[src/rtl/flash_loader.sv]
// -----------------------------------------------------------------------------
// flash_loader
//
// Boot-time copy engine. Walks WORD_COUNT words of flash starting at
// FLASH_BASE, fetching each one through the flash reader's address /
// read_ctrl toggle handshake, and writes it into main RAM starting at
// RAM_BASE. Raises done when the copy completes, which releases the CPU
// from reset hold. Raises error if the reader stalls longer than TIMEOUT
// cycles in either wait state.
//
// Optional feature (compile-time macro):
//   FLASH_LOADER_CHECKSUM_EN  when defined, checksum is the modulo-2^16 sum
//                             of every word written during the current copy.
//                             When undefined, checksum is tied to zero and
//                             no adder is built.
//
// Ports:
//   clk            system clock, shared with the flash reader
//   rst            synchronous, active-low reset
//   start          level input; a rising edge seen in IDLE/DONE/ERROR starts
//                  a new copy, edges while busy are ignored
//   flash_addr_req flash word address to the reader (held for the whole
//                  reader transaction)
//   read_ctrl      toggled once per word to launch a reader transaction
//   flash_status   reader status; low nibble 4'b0001 means reader idle
//   flash_word     reader data word
//   ram_addr       RAM word address
//   ram_wdata      RAM write data
//   ram_we         RAM write strobe, high for WR_HOLD cycles per word
//   busy           high while a copy is in progress
//   done           high once a copy has completed
//   error          high once a reader timeout has aborted a copy
//   checksum       running sum of written words (see macro above)
// -----------------------------------------------------------------------------
module flash_loader #(
  parameter logic [22:0] FLASH_BASE = 23'h000000,
  parameter logic [17:0] RAM_BASE   = 18'h00000,
  parameter logic [15:0] WORD_COUNT = 16'd1024,
  parameter logic [3:0]  WR_HOLD    = 4'd2,
  parameter logic [31:0] TIMEOUT    = 32'd200_000_000
) (
  input  logic        clk,
  input  logic        rst,
  input  logic        start,
  output logic [22:0] flash_addr_req,
  output logic        read_ctrl,
  input  logic [7:0]  flash_status,
  input  logic [15:0] flash_word,
  output logic [17:0] ram_addr,
  output logic [15:0] ram_wdata,
  output logic        ram_we,
  output logic        busy,
  output logic        done,
  output logic        error,
  output logic [15:0] checksum
);

  localparam logic [2:0] S_IDLE      = 3'd0;
  localparam logic [2:0] S_REQ       = 3'd1;
  localparam logic [2:0] S_WAIT_BUSY = 3'd2;
  localparam logic [2:0] S_WAIT_IDLE = 3'd3;
  localparam logic [2:0] S_WRITE     = 3'd4;
  localparam logic [2:0] S_NEXT      = 3'd5;
  localparam logic [2:0] S_DONE      = 3'd6;
  localparam logic [2:0] S_ERROR     = 3'd7;

  localparam logic [3:0] RDR_IDLE  = 4'b0001;
  localparam logic [7:0] RDR_FAULT = 8'hff;

  logic [2:0]  state;
  logic        start_p0;
  logic        start_p1;
  logic [15:0] idx;
  logic [15:0] idx_nxt;
  logic [31:0] wait_cnt;
  logic [3:0]  hold_cnt;
  logic        start_rise;
  logic        accept;
  logic        rdr_idle;
  logic        timed_out;
  logic        hold_done;

  // Address generation: base plus word index, truncated to the port width
  // so both address spaces wrap rather than saturate.
  function automatic logic [22:0] flash_addr_of(input logic [15:0] i);
    return FLASH_BASE + {7'd0, i};
  endfunction

  function automatic logic [17:0] ram_addr_of(input logic [15:0] i);
    return RAM_BASE + {2'd0, i};
  endfunction

  assign busy  = (state != S_IDLE) && (state != S_DONE) && (state != S_ERROR);
  assign done  = (state == S_DONE);
  assign error = (state == S_ERROR);

  assign start_rise = start_p0 & ~start_p1;
  assign accept     = start_rise & ~busy;
  assign idx_nxt    = idx + 16'd1;

  // The fault status 8'hff already fails the nibble compare; it is spelled out
  // so a stuck reader is visibly excluded from ever reading as idle.
  assign rdr_idle  = (flash_status[3:0] == RDR_IDLE) && (flash_status != RDR_FAULT);

  // Wide compares so TIMEOUT=0 and WR_HOLD=0 degrade to "one cycle" safely.
  assign timed_out = ({1'b0, wait_cnt} + 33'd1) >= {1'b0, TIMEOUT};
  assign hold_done = ({1'b0, hold_cnt} + 5'd1) >= {1'b0, WR_HOLD};

  // Stage p0/p1: start synchroniser and edge detect; FSM and datapath below.
  always_ff @(posedge clk) begin
    if (!rst) begin
      state          <= S_IDLE;
      start_p0       <= 1'b0;
      start_p1       <= 1'b0;
      idx            <= 16'd0;
      read_ctrl      <= 1'b0;
      flash_addr_req <= FLASH_BASE;
      ram_addr       <= RAM_BASE;
      ram_wdata      <= 16'd0;
      ram_we         <= 1'b0;
      wait_cnt       <= 32'd0;
      hold_cnt       <= 4'd0;
    end else begin
      start_p0 <= start;
      start_p1 <= start_p0;
      case (state)
        S_IDLE, S_DONE, S_ERROR: begin
          if (accept) begin
            if (WORD_COUNT == 16'd0) begin
              state <= S_DONE;
            end else begin
              idx   <= 16'd0;
              state <= S_REQ;
            end
          end
        end
        S_REQ: begin
          // Address and toggle change on the same edge; the reader sees a
          // stable address for the whole transaction it launches.
          flash_addr_req <= flash_addr_of(idx);
          read_ctrl      <= ~read_ctrl;
          wait_cnt       <= 32'd0;
          state          <= S_WAIT_BUSY;
        end
        S_WAIT_BUSY: begin
          if (!rdr_idle) begin
            wait_cnt <= 32'd0;
            state    <= S_WAIT_IDLE;
          end else if (timed_out) begin
            state <= S_ERROR;
          end else begin
            wait_cnt <= wait_cnt + 32'd1;
          end
        end
        S_WAIT_IDLE: begin
          if (rdr_idle) begin
            ram_wdata <= flash_word;
            ram_addr  <= ram_addr_of(idx);
            ram_we    <= 1'b1;
            hold_cnt  <= 4'd0;
            state     <= S_WRITE;
          end else if (timed_out) begin
            state <= S_ERROR;
          end else begin
            wait_cnt <= wait_cnt + 32'd1;
          end
        end
        S_WRITE: begin
          // ram_we is dropped on the same edge that leaves WRITE, so the
          // strobe covers exactly the WRITE cycles of one address.
          if (hold_done) begin
            ram_we <= 1'b0;
            state  <= S_NEXT;
          end else begin
            hold_cnt <= hold_cnt + 4'd1;
          end
        end
        S_NEXT: begin
          idx <= idx_nxt;
          if (idx_nxt == WORD_COUNT) begin
            state <= S_DONE;
          end else begin
            state <= S_REQ;
          end
        end
        default: begin
          state <= S_IDLE;
        end
      endcase
    end
  end

`ifdef FLASH_LOADER_CHECKSUM_EN
  logic [15:0] sum_p0;

  // Accumulate once per word, in the first WRITE cycle.
  always_ff @(posedge clk) begin
    if (!rst) begin
      sum_p0 <= 16'd0;
    end else if (accept && (WORD_COUNT != 16'd0)) begin
      sum_p0 <= 16'd0;
    end else if ((state == S_WRITE) && (hold_cnt == 4'd0)) begin
      sum_p0 <= sum_p0 + ram_wdata;
    end
  end

  assign checksum = sum_p0;
`else
  assign checksum = 16'h0000;
`endif

endmodule
[config.mk]
export PLATFORM = asap7
export DESIGN_NAME = flash_loader
export DESIGN_NICKNAME = d
export VERILOG_FILES = /design/src/rtl/flash_loader.sv
export SDC_FILE = /design/constraint.sdc
export NUM_CORES = 1
export LEC_CHECK = 0
export ABC_AREA = 1
export ABC_CLOCK_PERIOD_IN_PS = 840
export BUFFER_PORTS_ARGS = -buffer_cell BUFx2_ASAP7_75t_R
export CORE_AREA = 1 1 14.2 13.1
export CORNER = WC
export CTS_CLUSTER_SIZE = 14
export DETAILED_ROUTE_END_ITERATION = 6
export DIE_AREA = 0 0 15.2 14.1
export PLACE_DENSITY = 0.89
export SLEW_MARGIN = 5
export SYNTH_ARGS = -nofsm -noshare
export SYNTH_HDL_FRONTEND = slang
export SYNTH_SLANG_ARGS = --single-unit
[constraint.sdc]
# times in ps, capacitances in fF
create_clock -name clk -period 840 [get_ports clk]
set_input_delay 84 -clock clk [delete_from_list [all_inputs] [get_ports clk]]
set_output_delay 84 -clock clk [all_outputs]
set_load 5 [all_outputs]
==> run_results.csv <==
group,metric,value,unit
critical_path,path_class,"reg2reg",
critical_path,slowest_delay,128,ps
clocking,htreeDepth,3,
logic_synthesis,avgSynthCellArea,0.117,µm²
cells_and_area,final_cell_mix,"OA21x2, INVx1, DFFHQNx1, NOR2x1, BUFx2",
logic_synthesis,netlist.top_cell.by_area,"DFFHQNx1",
clocking,max-clock-path-buffers,2,
global_routing,grt_usage,9.52,%
detailed_routing,wl,1650,µm
cells_and_area,layout_commonest_cell,"OA21x2",
min_path,min_path_type,"in2reg",
detailed_routing,routed-via-count,6354,
clocking,post-cts-setup-buffers,0,
cells_and_area,diodes,0,
floorplanning,io_pins,105,
sta,finalSetupViolations,0,
outcome,outcome,"completed",
clocking,cts.sinks,107,
power_and_ir_drop,power.density,3200,nW/µm²
sta,fin_skew,9.11,ps
detailed_routing,drt_pass1_iterations,4,
critical_path,reg2reg_slack,116,ps
detailed_routing,routed_via_density,6.86,
detailed_routing,ant_nets,0,
floorplanning,dieArea,214,µm²
sta,max_freq,1.38,GHz
clocking,tritoncts,"built",
cells_and_area,register_area,31.2,µm²
cells_and_area,multi_input_area,50.4,µm²
sta,slew_violations,0,
sta,rsz0062_at_grt,"false",
critical_path,crit_path_top_delay_cell,"DFFHQNx1",
global_routing,grt_max_degree,47,
critical_path,crit_path_cell_trace,"NOR2x2 -> NAND2x2 -> NOR2x2 -> NAND2x2 -> NOR2x2 -> XNOR2x1 -> NOR2x1 -> NAND2x2 -> INVx1 -> AOI21x1 -> NAND2x2 -> NOR2x2 -> NAND2x2 -> OAI21x1 -> NOR2x2",
placed_design,numPortBuffers,75,
logic_synthesis,async_flop_share,0,%
clocking,ctsHoldBuffers,0,
placed_design,dpl.hpwl,1210,µm
sta,hold_viol,0,
floorplanning,fp.dieW,15.2,µm
run,drv_cap,0,
logic_synthesis,synth_top_cell_area_share,34.0,%
logic_synthesis,synthCells,782,
critical_path,crit_required,923,ps
placed_design,place.gp.congestion,0.560,
sta,fin_tns_setup,0,ps
critical_path,r2r-end,"wait_cnt[7]",
placed_design,placed_area,96.4,µm²
sta,post-route-period-util,86.2,%
detailed_routing,post-route-drc-count,0,
critical_path,r2r_cells,15,
sta,tightest_slew,249,ps
floorplanning,initial_core_util,58.9,%
clocking,root_buffer,"BUFx4",
detailed_routing,wl_per_cell,1.79,µm
logic_synthesis,synthTopCellsByArea,"DFFHQNx1, OA21x2, NOR2x1",
global_routing,overflow,0,
cells_and_area,nets,860,
cells_and_area,syn2layout_area_growth,7.72,%
clocking,clkTransAtPathRegs,45,ps
global_routing,grt_pass1_vias,5777,
critical_path,r2r_start,"wait_cnt[0]",
power_and_ir_drop,leakage,1280,nW
logic_synthesis,yosysWarnings,1,
cells_and_area,final_area,98.9,µm²
floorplanning,die_h,14.1,µm
sta,post-route-min-period,724,ps
cells_and_area,layout-drive-gt1-share,33.9,%
critical_path,crit_path_end_kind,"flip-flop",
critical_path,cp-start-kind,"flip-flop",
critical_path,endpoint,"wait_cnt[7]",
global_routing,grt_pass1_wl,2660,µm
logic_synthesis,ys_types,32,
logic_synthesis,yosysSeqAreaShare,34.0,%
logic_synthesis,ys_seq_elements,107,
logic_synthesis,ys.flop_type,"DFFHQNx1",
clocking,numCtsBuffers,9,
sta,slew_headroom,22.1,%
cells_and_area,fill_cells,817,
critical_path,setup.worst_path.start,"wait_cnt[0]",
critical_path,arrival,807,ps
logic_synthesis,syn_area,91.8,µm²
detailed_routing,drtIter0Drc,141,
critical_path,cp_max_fo,25,
floorplanning,core_area,156,µm²
clocking,cts_resized,0,
clocking,clk_latency,101,ps
floorplanning,rows,44,
power_and_ir_drop,irDropWorstVdd,0.00146,V
==> synthesized netlist by cell type, types with 7 or more instances <==
cell type  instances
OA21x2           123
INVx1            119
NOR2x2             9
NAND2x1           73
NOR2x1            88
OA211x2            7
OAI21x1           18
XOR2x2            10
AND3x1            14
NAND3x1           14
NAND2x2            9
AO21x1            39
AND2x2            20
BUFx2             60
AOI21x1           33
DFFHQNx1         107
==> registers in the layout, summed over array words and instances, names as in the netlist <==
signal / count
flash_addr_req: 16
hold_cnt: 4
idx: 16
ram_addr: 16
ram_wdata: 16
ram_we: 1
read_ctrl: 1
start_p0: 1
start_p1: 1
state: 3
wait_cnt: 32
==> routing by layer <==
layer  GRT usage (%)  wire (µm)  part of all wire (%)  vias to the layer above
M6                 0          0                     0                        0
M5              2.41         48                   2.9                        0
M2              23.0        658                    40                     3387
M3              17.9        767                    46                      356
M4              3.33        179                    11                       64
M1                 -          -                     -                     2547
M7                 0          0                     0                        -
==> power breakdown <==
part / total (mW) / switching [mW] / internal, mW
logic: 0.100 / 0.0650 / 0.0345
clock network: 0.0739 / 0.0417 / 0.0322
registers: 0.142 / 0.00536 / 0.136
==> logic make-up (layout without fill, tap and decap cells) <==
group / after synthesis / count (layout) / synth area share [%]
XOR/XNOR: 11 / 11 / 1.94
AO/OA/AOI/OAI: 235 / 235 / 27.1
other: 1 / 25 / 0.0476
flip-flops: 107 / 107 / 34.0
AND/OR/NAND/NOR: 243 / 243 / 25.8
buffers and inverters: 185 / 217 / 11.1
==> critical path: cells and delay by family, from the launching register on <==
kind	cells	cell delay [ps]
buffers and inverters	1	20
flip-flops	1	128
AO/OA/AOI/OAI	2	50
XOR/XNOR	1	36
AND/OR/NAND/NOR	11	465
==> through the flow <==
step	utilization [%]	setup slack [ps]	power, mW	std cells	hold slack [ps]
6_report	63.5	116	0.316	926	7.28
5_1_grt	63.5	85.3	0.325	926	0.0449
4_1_cts	63.5	119	0.317	926	5.54
3_5_place_dp	61.9	120	0.247	910	87.3
3_3_place_gp	61.9	130	0.246	910	84.8
2_1_floorplan	-	250	0.232	806	82.0
==> how the worst min path moves through the flow <==
| stage | from | endpoint | slack, ps | cells after the start |
|---|---|---|---|---|
| after floorplan | start_p0 | start_p1 | 82 | 1 |
| after global placement | start_p0 | start_p1 | 85 | 1 |
| after detailed placement | start_p0 | start_p1 | 87 | 1 |
| after CTS | start | start_p0 | 6 | 2 |
| after global routing | start | start_p0 | 0.04 | 2 |
| final | start | start_p0 | 7 | 2 |
==> final cells by class <==
cell class / instances / area share [%]
inverters: 121 / 5.41
well taps: 88 / 2.59
tie cells: 25 / 1.11
clock buffers: 12 / 1.65
repair buffers: 80 / 5.91
clock inverters: 4 / 0.870
flip-flops and latches: 107 / 31.5
multi-input cells: 489 / 50.9
No activity file was read; power rests on OpenSTA's default activity.
